==> src/rtl/cascade_counter_pkg.sv <==
// Shared types and helpers for the cascaded multi-field time counter.
// Optional feature macro used by the top: AUTO_REPEAT_EN.
package cascade_counter_pkg;

  typedef enum logic [1:0] {
    RUN_UP   = 2'd0,
    RUN_DOWN = 2'd1,
    SET      = 2'd2,
    CLEAR    = 2'd3
  } mode_t;

  // Widest packed vector / field the helper can slice.
  localparam int unsigned VEC_W = 64;
  localparam int unsigned FLD_W = 16;

  // Extract field idx of width fw from a packed field vector.
  function automatic logic [FLD_W-1:0] field_of(input logic [VEC_W-1:0] vec,
                                                input int unsigned       idx,
                                                input int unsigned       fw);
    logic [VEC_W-1:0] sh;
    sh = (vec >> (idx * fw)) & ((VEC_W'(1) << fw) - VEC_W'(1));
    return FLD_W'(sh);
  endfunction

endpackage

==> src/rtl/hold_repeater.sv <==
// Turns a held step-request level into step pulses: one on the rising edge,
// one more after HOLD_CYC cycles held, then one every RPT_CYC cycles.
// Dropping the level or i_en restarts the sequence.
module hold_repeater #(
  parameter int unsigned HOLD_CYC = 50_000_000,
  parameter int unsigned RPT_CYC  = 10_000_000
) (
  input  logic clk,
  input  logic reset,
  input  logic i_en,
  input  logic i_lvl,
  output logic o_step
);

  localparam int unsigned TMAX = (HOLD_CYC > RPT_CYC) ? HOLD_CYC : RPT_CYC;
  localparam int unsigned TW   = (TMAX > 1) ? $clog2(TMAX + 1) : 1;
  localparam logic [TW-1:0] HOLD_LD = TW'(HOLD_CYC - 1);
  localparam logic [TW-1:0] RPT_LD  = TW'(RPT_CYC - 1);

  logic          r_prev;
  logic [TW-1:0] r_tmr;
  logic          w_act;
  logic          w_rise;

  assign w_act  = i_en & i_lvl;
  assign w_rise = w_act & ~r_prev;
  // Timer reaching zero while still held is the repeat point.
  assign o_step = w_rise | (w_act & r_prev & (r_tmr == '0));

  // Edge tracking and hold/repeat down-counter.
  always_ff @(posedge clk or posedge reset) begin
    if (reset) begin
      r_prev <= 1'b0;
      r_tmr  <= '0;
    end else begin
      r_prev <= w_act;
      if (!w_act)
        r_tmr <= '0;
      else if (w_rise)
        r_tmr <= HOLD_LD;
      else if (r_tmr == '0)
        r_tmr <= RPT_LD;
      else
        r_tmr <= r_tmr - 1'b1;
    end
  end

endmodule

==> src/rtl/cascade_time_counter.sv <==
// Multi-field cascaded counter (e.g. HH:MM:SS) with per-field radix,
// up/down run, per-field set and clamped parallel load.
// Define AUTO_REPEAT_EN to make inc/dec held levels with hold/repeat stepping;
// otherwise every asserted inc/dec cycle in SET is one step.
module cascade_time_counter
  import cascade_counter_pkg::*;
#(
  parameter int unsigned       NF       = 3,
  parameter int unsigned       FW       = 6,
  parameter logic [NF*FW-1:0]  MAX_VEC  = {6'd23, 6'd59, 6'd59},
  parameter int unsigned       HOLD_CYC = 50_000_000,
  parameter int unsigned       RPT_CYC  = 10_000_000,
  localparam int unsigned      SELW     = (NF > 1) ? $clog2(NF) : 1
) (
  input  logic             clk,
  input  logic             reset,
  input  logic             i_tick,
  input  mode_t            i_mode,
  input  logic [SELW-1:0]  i_sel,
  input  logic             i_inc,
  input  logic             i_dec,
  input  logic             i_load,
  input  logic [NF*FW-1:0] i_load_val,
  output logic [NF*FW-1:0] o_cnt,
  output logic             o_carry_out,
  output logic             o_done
);

  logic [NF*FW-1:0] r_cnt;
  logic             r_carry;
  logic             r_done;

  logic [NF:0]      w_all_max;
  logic [NF:0]      w_all_zero;
  logic [NF*FW-1:0] w_up_cnt;
  logic [NF*FW-1:0] w_dn_cnt;
  logic [NF*FW-1:0] w_set_cnt;
  logic [NF*FW-1:0] w_load_cnt;
  logic             w_inc_step;
  logic             w_dec_step;

`ifdef AUTO_REPEAT_EN
  hold_repeater #(.HOLD_CYC(HOLD_CYC), .RPT_CYC(RPT_CYC)) u_rep_inc (
    .clk    (clk),
    .reset  (reset),
    .i_en   (i_mode == SET),
    .i_lvl  (i_inc),
    .o_step (w_inc_step)
  );

  hold_repeater #(.HOLD_CYC(HOLD_CYC), .RPT_CYC(RPT_CYC)) u_rep_dec (
    .clk    (clk),
    .reset  (reset),
    .i_en   (i_mode == SET),
    .i_lvl  (i_dec),
    .o_step (w_dec_step)
  );
`else
  logic w_unused_cfg;
  assign w_unused_cfg = ^{32'(HOLD_CYC), 32'(RPT_CYC)};
  assign w_inc_step   = i_inc;
  assign w_dec_step   = i_dec;
`endif

  // Field i moves only when every lower field sits at its wrap point.
  assign w_all_max[0]  = 1'b1;
  assign w_all_zero[0] = 1'b1;

  for (genvar gi = 0; gi < NF; gi++) begin : g_field
    logic [FW-1:0] w_f;
    logic [FW-1:0] w_m;
    logic [FW-1:0] w_lv;
    logic [FW-1:0] w_inc_v;
    logic [FW-1:0] w_dec_v;
    logic          w_at_max;
    logic          w_at_zero;
    logic          w_sel_hit;

    assign w_f       = FW'(field_of(VEC_W'(r_cnt), gi, FW));
    assign w_m       = FW'(field_of(VEC_W'(MAX_VEC), gi, FW));
    assign w_lv      = FW'(field_of(VEC_W'(i_load_val), gi, FW));
    assign w_at_max  = (w_f == w_m);
    assign w_at_zero = (w_f == '0);
    assign w_inc_v   = w_at_max  ? '0  : w_f + 1'b1;
    assign w_dec_v   = w_at_zero ? w_m : w_f - 1'b1;
    assign w_sel_hit = (i_sel == SELW'(gi));

    assign w_all_max[gi+1]  = w_all_max[gi]  & w_at_max;
    assign w_all_zero[gi+1] = w_all_zero[gi] & w_at_zero;

    assign w_up_cnt[gi*FW +: FW]   = w_all_max[gi]  ? w_inc_v : w_f;
    assign w_dn_cnt[gi*FW +: FW]   = w_all_zero[gi] ? w_dec_v : w_f;
    assign w_set_cnt[gi*FW +: FW]  = w_sel_hit ? (w_inc_step ? w_inc_v : w_dec_v) : w_f;
    assign w_load_cnt[gi*FW +: FW] = (w_lv > w_m) ? w_m : w_lv;
  end

  // Counter update with load > CLEAR > SET step > RUN tick priority.
  always_ff @(posedge clk or posedge reset) begin
    if (reset) begin
      r_cnt   <= '0;
      r_carry <= 1'b0;
      r_done  <= 1'b0;
    end else begin
      r_carry <= 1'b0;
      r_done  <= 1'b0;
      if (i_load) begin
        r_cnt <= w_load_cnt;
      end else begin
        case (i_mode)
          CLEAR: r_cnt <= '0;
          SET: begin
            if (w_inc_step ^ w_dec_step)
              r_cnt <= w_set_cnt;
          end
          RUN_UP: begin
            if (i_tick) begin
              r_cnt   <= w_up_cnt;
              r_carry <= w_all_max[NF];
            end
          end
          RUN_DOWN: begin
            // An all-zero count parks; done marks only the step into zero.
            if (i_tick && !w_all_zero[NF]) begin
              r_cnt  <= w_dn_cnt;
              r_done <= (w_dn_cnt == '0);
            end
          end
          default: r_cnt <= r_cnt;
        endcase
      end
    end
  end

  assign o_cnt       = r_cnt;
  assign o_carry_out = r_carry;
  assign o_done      = r_done;

endmodule

==> config.mk <==
export PLATFORM = asap7
export DESIGN_NAME = cascade_time_counter
export DESIGN_NICKNAME = d
export VERILOG_FILES = /design/src/rtl/cascade_counter_pkg.sv /design/src/rtl/hold_repeater.sv /design/src/rtl/cascade_time_counter.sv
export SDC_FILE = /design/constraint.sdc
export NUM_CORES = 1
export LEC_CHECK = 0
export ABC_AREA = 1
export BUFFER_PORTS_ARGS = -buffer_cell BUFx2_ASAP7_75t_R
export CAP_MARGIN = 15
export CORE_MARGIN = 1
export CORE_UTILIZATION = 50
export CORNER = TC
export DETAILED_ROUTE_END_ITERATION = 8
export PLACE_DENSITY = 0.74
export RECOVER_POWER = 100
export SETUP_SLACK_MARGIN = 40.0
export SLEW_MARGIN = 0
export SYNTH_ARGS = -nofsm -noshare
export SYNTH_HDL_FRONTEND = slang
export SYNTH_HIERARCHICAL = 1
export SYNTH_MINIMUM_KEEP_SIZE = 0
export SYNTH_SLANG_ARGS = --single-unit
==> constraint.sdc <==
# times in ps, capacitances in fF
create_clock -name clk -period 310 [get_ports clk]
set_clock_uncertainty 5 [all_clocks]
set_input_delay 31 -clock clk [delete_from_list [all_inputs] [get_ports clk]]
set_output_delay 31 -clock clk [all_outputs]
set_load 0.5 [all_outputs]
==> impl_metrics.json, run 1 <==
{
  "status": "finished clean",
  "cpMostUsedCell": "NAND2x2",
  "clock-sinks": 20,
  "core_area_um2": 85.3,
  "yosysTopAreaCellShare": 0.175,
  "nNetsFinal": 516,
  "cp_cell_sequence": "NAND2x2 > NOR2x2 > NAND3x2 > NOR2x2 > NAND2x2 > OAI21x1 > AOI21x1 > BUFx6f > NAND2x2 > OAI21x1",
  "grt_pass1_vias": 3436,
  "die_y_um": 11.3,
  "max_freq_mhz": 3370,
  "initial_core_util": 0.509,
  "synth-seq-area-share": 0.175,
  "detail_route.wl_per_cell_um": 1.78,
  "first_pass_iters": 3,
  "crit_type": "reg2reg",
  "core.rowCount": 34,
  "drt_iter0_markers": 46,
  "cap_violations": 0,
  "synth_area_leader_cell": "DFFASRHQNx1",
  "vias_per_cell": 6.46,
  "final_layout_size_suffix_gt1_frac": 0.339,
  "min_to": "o_cnt[9]$_DFFE_PP0P_",
  "antenna_cells": 0,
  "worstMarginPinSlew_ps": 191,
  "ys_warn_count": 32,
  "syn_avg_cell_area_um2": 0.115,
  "total_leakage_power_uw": 0.0408,
  "m2Wirelength_um": 356,
  "cts_max_path_buffers": 2,
  "wirelength_um": 988,
  "finalSetupViolCount": 0,
  "yosys-top-cells-area": "DFFASRHQNx1 (17%), OAI21x1 (12%), NOR2x1 (10%), AOI21x1 (9.4%), NAND2x1 (8.3%)",
  "synth_common_cells": "INVx1 (53), NOR2x1 (50), OAI21x1 (46)",
  "numCtsBuffers": 3,
  "clk_latency_ps": 48,
  "path_clk_slew_ps": 38,
  "rrSetupSlack_ps": 13,
  "dp_hpwl_um": 804,
  "port_buffers": 47,
  "min_period_ps": 297,
  "cp_slowest_cell": "DFFASRHQNx1",
  "cp.arrival_ps": 323,
  "htree_levels": 1,
  "cts-root-buf": "BUFx2",
  "syn_inst": 378,
  "fp.dieW_um": 11.3,
  "grt_use_total": 0.0990,
  "min_from": "i_load_val[9]",
  "ys.flop_type": "DFFASRHQNx1",
  "drc": 0,
  "final_antenna_net_count": 0,
  "hold_path_class": "in2reg",
  "dr_wl_m4_um": 111,
  "finalMaxSlewViolations": 0,
  "rsz0062_at_grt": "yes",
  "grt_overflow": 0,
  "yosysMostFrequentCell": "INVx1",
  "gp_congestion": 0.562,
  "vdd_ir_drop_max_uv": 2790,
  "crit_buf_inv": 1,
  "slowest_delay_ps": 75,
  "power_density_nw_per_um2": 8480,
  "start_kind": "flip-flop",
  "crit_family": "simple AND/OR/NAND/NOR gates",
  "crit_path_max_fanout": 5,
  "reg2reg_to": "o_cnt[10]$_DFFE_PP0P_",
  "wl_m3_um": 495,
  "tns_ps": 0,
  "die_area_um2": 128,
  "grt_max_degree": 24,
  "finalCritPeriodShare": 0.957,
  "slew_headroom": 0.403,
  "syn_to_final_growth_pct": 23.5,
  "async_flop_share": 1.00,
  "worstRegToRegCells": 10,
  "hold_viol_final": 0,
  "synth-seq-cells": 20,
  "critPathRequiredTime_ps": 337,
  "whs_path_depth": 5,
  "p_total_uw": 455,
  "r2r_start": "o_cnt[1]$_DFFE_PP0P_",
  "grt_first_pass_wirelength_mm": 1.60,
  "dr_total_vias": 3585,
  "ys_types": 31,
  "syn_area_um2": 43.4,
  "io_pins": 48,
  "cts_tree": "built",
  "end_kind": "flip-flop"
}
[through the flow]
step	area (um2)	hold slack, ps	util	setup slack [ps]	cells
after floorplan	44.2	28.5	-	-22.7	397
after global placement	51.3	55.0	0.602	10.6	533
after detailed placement	51.3	53.9	0.602	1.39	533
after CTS	53.6	7.40	0.628	16.3	553
after global routing	53.6	8.04	0.629	2.42	555
final	53.6	8.53	0.629	13.3	555
[power by group]
group / internal (uW) / switching, uW / leakage [uW]
combinational: 134 / 182 / 0.0369
sequential: 78.2 / 13.9 / 0.00341
clock: 20.8 / 25.8 / 0.000443
total: 233 / 222 / 0.0408
[what timing repair did]
item | 4_1_cts | 5_1_grt
gates resized for setup | 11 | 2
endpoints found under the hold margin | 1 | 0
setup buffers | 14 | 1
gates cloned | 1 | 1
hold buffers | 1 | 0
pin swaps | 9 | 1
setup endpoints to repair | 19 | 19
[sequential cells by signal, indices dropped and copies added (netlist names)]
| register | count |
|---|---|
| o_cnt | 18 |
| o_carry_out | 1 |
| o_done | 1 |
[cells by family after synthesis]
kind of cell | share of synthesized area
AO/OA/AOI/OAI | 0.293
AND/OR/NAND/NOR | 0.369
flip-flops | 0.175
buffers and inverters | 0.111
XOR/XNOR | 0.0517
other | 0.00101
[layout make-up]
type	instances	area [um2]
fill	484	31.7
tap	68	1.98
sequential	20	7.58
multi-input combinational	278	31.1
tie	20	0.875
clock buffer	4	0.394
inverter	61	2.92
timing repair buffer	104	8.78
[worst min-delay path, stage by stage]
cell,delay [ps]
BUFx2,15
INVx1,10
NAND2x1,9
OAI21x1,9
OAI21x1,9
[how the worst max path moves through the flow]
stage / startpoint / end / slack, ps / depth (start not counted)
3_5_place_dp: o_cnt[3]$_DFFE_PP0P_ / o_cnt[7]$_DFFE_PP0P_ / 1 / 9
5_1_grt: o_cnt[1]$_DFFE_PP0P_ / o_cnt[11]$_DFFE_PP0P_ / 2 / 10
6_report: o_cnt[1]$_DFFE_PP0P_ / o_cnt[10]$_DFFE_PP0P_ / 13 / 10
4_1_cts: o_cnt[1]$_DFFE_PP0P_ / o_cnt[10]$_DFFE_PP0P_ / 16 / 10
2_1_floorplan: o_cnt[1]$_DFFE_PP0P_ / o_cnt[12]$_DFFE_PP0P_ / -23 / 10
3_3_place_gp: o_cnt[3]$_DFFE_PP0P_ / o_cnt[17]$_DFFE_PP0P_ / 11 / 9
[placed cells by master, fill, tap and decap left out, drive strengths merged, types with 7 or more instances in the layout]
master	netlist	layout
DFFASRHQN	20	20
AND2	9	9
AND3	7	7
INV	61	61
BUF	18	108
OR3	10	10
NOR3	17	17
AO21	14	14
OAI21	46	46
OA21	11	11
XOR2	14	14
TIEHI	1	20
NOR2	53	53
NAND2	46	46
AOI21	35	35
[routing by layer]
| metal | GRT usage | vias to the layer above | share of wire |
|---|---|---|---|
| M1 | - | 1413 | - |
| M2 | 0.231 | 1886 | 0.36 |
| M3 | 0.207 | 256 | 0.50 |
| M4 | 0.0228 | 30 | 0.11 |
| M5 | 0.0173 | 0 | 0.024 |
| M6 | 0 | 0 | 0 |
| M7 | 0 | - | 0 |
Note: power is estimated with default switching activity, not from simulation.
==> inputs of run 2 (changes only) <==
- PLACE_DENSITY: 0.74 -> not set
- PLACE_DENSITY_LB_ADDON: not set -> 0.05
==> run 2 against run 1 <==
Compared with the run above:
- worst setup slack got worse by 4.0 ps
- final cell count shrank 0.90%
- power down 1.8%
- design area down 0.38%
- combinational power is essentially flat
- global-route usage increased by 0.41 points
- non-clock buffer count fell by 4
- hold slack worse by 0.072 ps
- clock power is 23% lower
- largest cell class unchanged
==> impl_metrics.json, run 2 (synthesized netlist as in run 1, its figures left out) <==
{
  "status": "finished clean",
  "final_common_cell": "BUFx2",
  "path_clk_slew_ps": 39,
  "die_area_um2": 128,
  "io_pins": 48,
  "cap_violations": 0,
  "vias_per_cell": 6.50,
  "critPathRequiredTime_ps": 336,
  "start_kind": "flip-flop",
  "hold_path_class": "in2reg",
  "drt_iter0_markers": 86,
  "gp_congestion": 0.580,
  "grt_use_total": 0.103,
  "grt_overflow": 0,
  "whs_path_depth": 5,
  "dp_hpwl_um": 833,
  "crit_path_max_fanout": 9,
  "detail_route.wl_per_cell_um": 1.86,
  "reg2reg_to": "o_cnt[8]$_DFFE_PP0P_",
  "syn_to_final_growth_pct": 23.0,
  "core.rowCount": 34,
  "min_period_ps": 301,
  "total_leakage_power_uw": 0.0403,
  "r2r_start": "o_cnt[1]$_DFFE_PP0P_",
  "wirelength_mm": 1.02,
  "cpMostUsedCell": "NAND2x2",
  "htree_levels": 1,
  "vdd_ir_drop_max_uv": 2700,
  "core_area_um2": 85.3,
  "crit_type": "reg2reg",
  "drc": 0,
  "max_freq_mhz": 3330,
  "cp_cell_sequence": "NAND2x2 > NOR2x2 > NAND3x2 > NOR2x2 > NAND2x2 > OAI21x1 > AOI21x1 > BUFx6f > NAND2x2 > OAI21x1",
  "cts_tree": "built",
  "first_pass_iters": 4,
  "finalMaxSlewViolations": 0,
  "grt_max_degree": 24,
  "power_density_nw_per_um2": 8370,
  "cp-startpoint": "o_cnt[1]$_DFFE_PP0P_",
  "end_kind": "flip-flop",
  "hold_slack_ps": 8.46,
  "dr_total_vias": 3575,
  "min_from": "i_load_val[9]",
  "fp.dieW_um": 11.3,
  "slew_headroom": 0.395,
  "initial_core_util": 0.509,
  "largest_reg_flops": 18,
  "cp_slowest_cell": "DFFASRHQNx1",
  "rsz0062_at_grt": "yes",
  "worstRegToRegCells": 10,
  "grt_pass1_vias": 3404,
  "clk_latency_ps": 49,
  "final_antenna_net_count": 0,
  "final_layout_size_suffix_gt1_frac": 0.334,
  "cts_max_path_buffers": 2,
  "grt_first_pass_wirelength_mm": 1.65,
  "worstMarginPinSlew_ps": 194,
  "cp.arrival_ps": 327,
  "crit_family": "simple AND/OR/NAND/NOR gates",
  "port_buffers": 47,
  "crit_buf_inv": 1,
  "numCtsBuffers": 3,
  "antenna_cells": 0,
  "p_total_uw": 447,
  "min_to": "o_cnt[9]$_DFFE_PP0P_",
  "hold_viol_final": 0,
  "layout_common_cells": "BUFx2 (61), INVx1 (54), NOR2x1 (49), OAI21x1 (46), NAND2x1 (37)",
  "clock-sinks": 20,
  "die_y_um": 11.3,
  "finalCritPeriodShare": 0.970,
  "finalSetupViolCount": 0,
  "nNetsFinal": 512,
  "slowest_delay_ps": 77,
  "rrSetupSlack_ps": 9,
  "cts-root-buf": "BUFx2"
}
## run 2: final cells by class
class / count / area [um2]
multi-input combinational: 278 / 31.3
tie: 20 / 0.875
tap: 68 / 1.98
clock buffer: 3 / 0.219
timing repair buffer: 100 / 8.60
fill: 560 / 31.9
inverter: 61 / 2.89
sequential: 20 / 7.58
## run 2: what timing repair did
action,4_1_cts,5_1_grt
resized for setup,10,7
hold buffers,1,0
gates cloned,1,0
setup endpoints to repair,19,19
setup buffers,6,3
endpoints found under the hold margin,1,0
pin swaps,9,5
## run 2: stage by stage
stage / TNS (ps) / utilization / setup WS [ps] / cell area, um2 / std cells
3_5_place_dp: 0 / 0.605 / 2.15 / 51.6 / 536
5_1_grt: -10.6 / 0.626 / -3.64 / 53.4 / 550
4_1_cts: 0 / 0.621 / 10.5 / 52.9 / 547
6_report: 0 / 0.626 / 9.29 / 53.4 / 550
2_1_floorplan: -242 / - / -22.7 / 44.2 / 397
3_3_place_gp: 0 / 0.605 / 6.36 / 51.6 / 536
## run 2: worst max path at each step
stage	endpoint	slack, ps	cells past startpoint
after global routing	o_cnt[9]$_DFFE_PP0P_	-4	10
after detailed placement	o_cnt[7]$_DFFE_PP0P_	2	9
after CTS	o_cnt[9]$_DFFE_PP0P_	11	10
final	o_cnt[8]$_DFFE_PP0P_	9	10
after floorplan	o_cnt[12]$_DFFE_PP0P_	-23	10
after global placement	o_cnt[7]$_DFFE_PP0P_	6	9
## run 2: routing by layer
layer	share of wire	vias to the layer above	wire [um]	global-route usage
M1	-	1404	-	-
M2	0.39	1944	401	0.245
M3	0.48	202	496	0.210
M4	0.098	25	100	0.0267
M5	0.023	0	24	0.0187
M6	0	0	0	0
M7	0	-	0	0
## run 2: report_power, final
| part | total (uW) | internal [uW] | switching (uW) |
|---|---|---|---|
| Clock | 35.8 | 10.2 | 25.6 |
| Sequential | 91.9 | 78.2 | 13.7 |
| Combinational | 319 | 135 | 184 |
| Total | 447 | 224 | 223 |
## run 2: worst min-delay path, cell delays in order
cell and delay [ps]:
BUFx2 15, INVx1 9, NAND2x1 10, OAI21x1 8, OAI21x1 8
==> inputs of run 3 (changes only) <==
--- a/constraint.sdc
+++ b/constraint.sdc
@@ -5,2 +5,2 @@
 set_output_delay 31 -clock clk [all_outputs]
-set_load 0.5 [all_outputs]
+set_load 5 [all_outputs]
==> run 3 against run 2 <==
Compared with the run above:
- combinational power is 7.8% higher
- critical path type unchanged
- sequential power shrank 1%
- maximum frequency hardly changed
- largest cell class unchanged
- highest routed layer unchanged
- sequential share of layout area decreased by 0.089 points
- design area rose by 0.63%
- hold slack got worse by 2.8 ps
==> impl_metrics.json, run 3 (synthesized netlist as in run 1, its figures left out) <==
{
  "grt_use_m2": 0.245,
  "nNetsFinal": 513,
  "finalSetupViolCount": 0,
  "dr_wl_m4_um": 93,
  "crit_type": "reg2reg",
  "placed_area_um2": 51.6,
  "final_common_cell": "BUFx2",
  "fin_area_um2": 53.7,
  "wl_m3_um": 481,
  "grt_use_total": 0.0987,
  "core.rowCount": 34,
  "largest_reg_flops": 18,
  "cts_tree": "built",
  "antenna_cells": 0,
  "vias_per_cell": 6.43,
  "cts-root-buf": "BUFx2",
  "clock-sinks": 20,
  "grt_use_m3": 0.197,
  "drc": 0,
  "dr_total_vias": 3547,
  "vdd_ir_drop_max_uv": 2820,
  "rsz0062_at_grt": "yes",
  "finalCritPeriodShare": 0.970,
  "m2Wirelength_um": 399,
  "start_kind": "flip-flop",
  "hold_path_class": "in2reg",
  "first_pass_iters": 3,
  "gr-max-usage-layer": "M2",
  "final_core_util": 0.630,
  "worstMarginPinSlew_ps": 191,
  "detail_route.wl_per_cell_um": 1.80,
  "numCtsBuffers": 3,
  "final_layout_size_suffix_gt1_frac": 0.339,
  "hold_slack_ps": 5.63,
  "dp_hpwl_um": 827,
  "slew_headroom": 0.404,
  "status": "finished clean",
  "syn_to_final_growth_pct": 23.8,
  "wirelength_um": 996,
  "crit_path_max_fanout": 6,
  "use_m4": 0.0206,
  "initial_core_util": 0.509,
  "finalMaxSlewViolations": 0,
  "min_period_ps": 301,
  "hold_viol_final": 0,
  "total_leakage_power_uw": 0.0404,
  "die_area_um2": 128,
  "final_antenna_net_count": 0,
  "layout_common_cells": "BUFx2 (59), INVx1 (53), NOR2x1 (48), OAI21x1 (46), NAND2x1 (41)",
  "die_y_um": 11.3,
  "grt_overflow": 0,
  "power_density_nw_per_um2": 8980,
  "drt_iter0_markers": 83,
  "gp_congestion": 0.579,
  "path_clk_slew_ps": 40,
  "cap_violations": 0,
  "port_buffers": 47,
  "grt_pass1_vias": 3288,
  "grt_max_degree": 24,
  "max_freq_mhz": 3330,
  "fp.dieW_um": 11.3,
  "critPathRequiredTime_ps": 338,
  "io_pins": 48,
  "clk_latency_ps": 49,
  "fillerInstances": 541,
  "grt_first_pass_wirelength_mm": 1.59,
  "core_area_um2": 85.3,
  "cp.arrival_ps": 329,
  "htree_levels": 1,
  "end_kind": "flip-flop",
  "p_total_uw": 483,
  "cts_max_path_buffers": 2
}
-- run 3: path summary, 6_finish.rpt --
path | from | end | slack, ps | cells past startpoint
worst max-delay path | o_cnt[15]$_DFFE_PP0P_ | o_cnt[8]$_DFFE_PP0P_ | 9 | 9
worst min-delay path | i_load_val[9] | o_cnt[9]$_DFFE_PP0P_ | 6 | 5
worst max register to register | o_cnt[15]$_DFFE_PP0P_ | o_cnt[8]$_DFFE_PP0P_ | 9 | 9
worst min register to register | o_cnt[14]$_DFFE_PP0P_ | o_cnt[14]$_DFFE_PP0P_ | 81 | 3
max in group asynchronous | reset | o_cnt[10]$_DFFE_PP0P_ | 249 | 2
min in group asynchronous | reset | o_carry_out$_DFF_PP0_ | 17 | 2
-- run 3: metrics by stage --
step,std cells,TNS [ps],setup WS (ps)
floorplan,397,-245,-22.3
global placement,536,0,9.88
detailed placement,536,0,3.94
CTS,548,0,6.96
global route,552,-3.31,-2.42
finish,552,0,9.29
-- run 3: timing repair --
item	4_1_cts	5_1_grt
endpoints found under the setup margin	20	22
setup buffers	7	4
hold buffers	1	0
resized for setup	5	6
endpoints found under the hold margin	1	0
pin swaps	12	12
-- run 3: cell type report --
type	instances	area (um2)	area share
Tie cell	20	0.875	0.0163
Timing Repair Buffer	101	8.54	0.159
Clock buffer	4	0.394	0.00733
Multi-Input combinational cell	278	31.5	0.586
Inverter	61	2.89	0.0537
Tap cell	68	1.98	0.0369
Sequential cell	20	7.58	0.141
-- run 3: critical path, cell delays in order (launching register included) --
cell and delay, ps:
DFFASRHQNx1 71, INVx1 36, OR4x1 32, NOR2x1 19, INVx1 16, OAI21x1 14
AOI21x1 28, BUFx3 31, NAND2x2 15, OAI21x1 14
-- run 3: routing by layer --
metal | part of all wire | vias up
M1 | - | 1405
M6 | 0 | 0
M2 | 0.40 | 1917
M4 | 0.093 | 25
M5 | 0.021 | 0
M3 | 0.48 | 200
M7 | 0 | -
-- run 3: power breakdown --
part | switching (uW) | total, uW | internal (uW)
Clock | 27.4 | 48.3 | 20.9
Combinational | 208 | 344 | 136
Sequential | 12.5 | 90.7 | 78.2
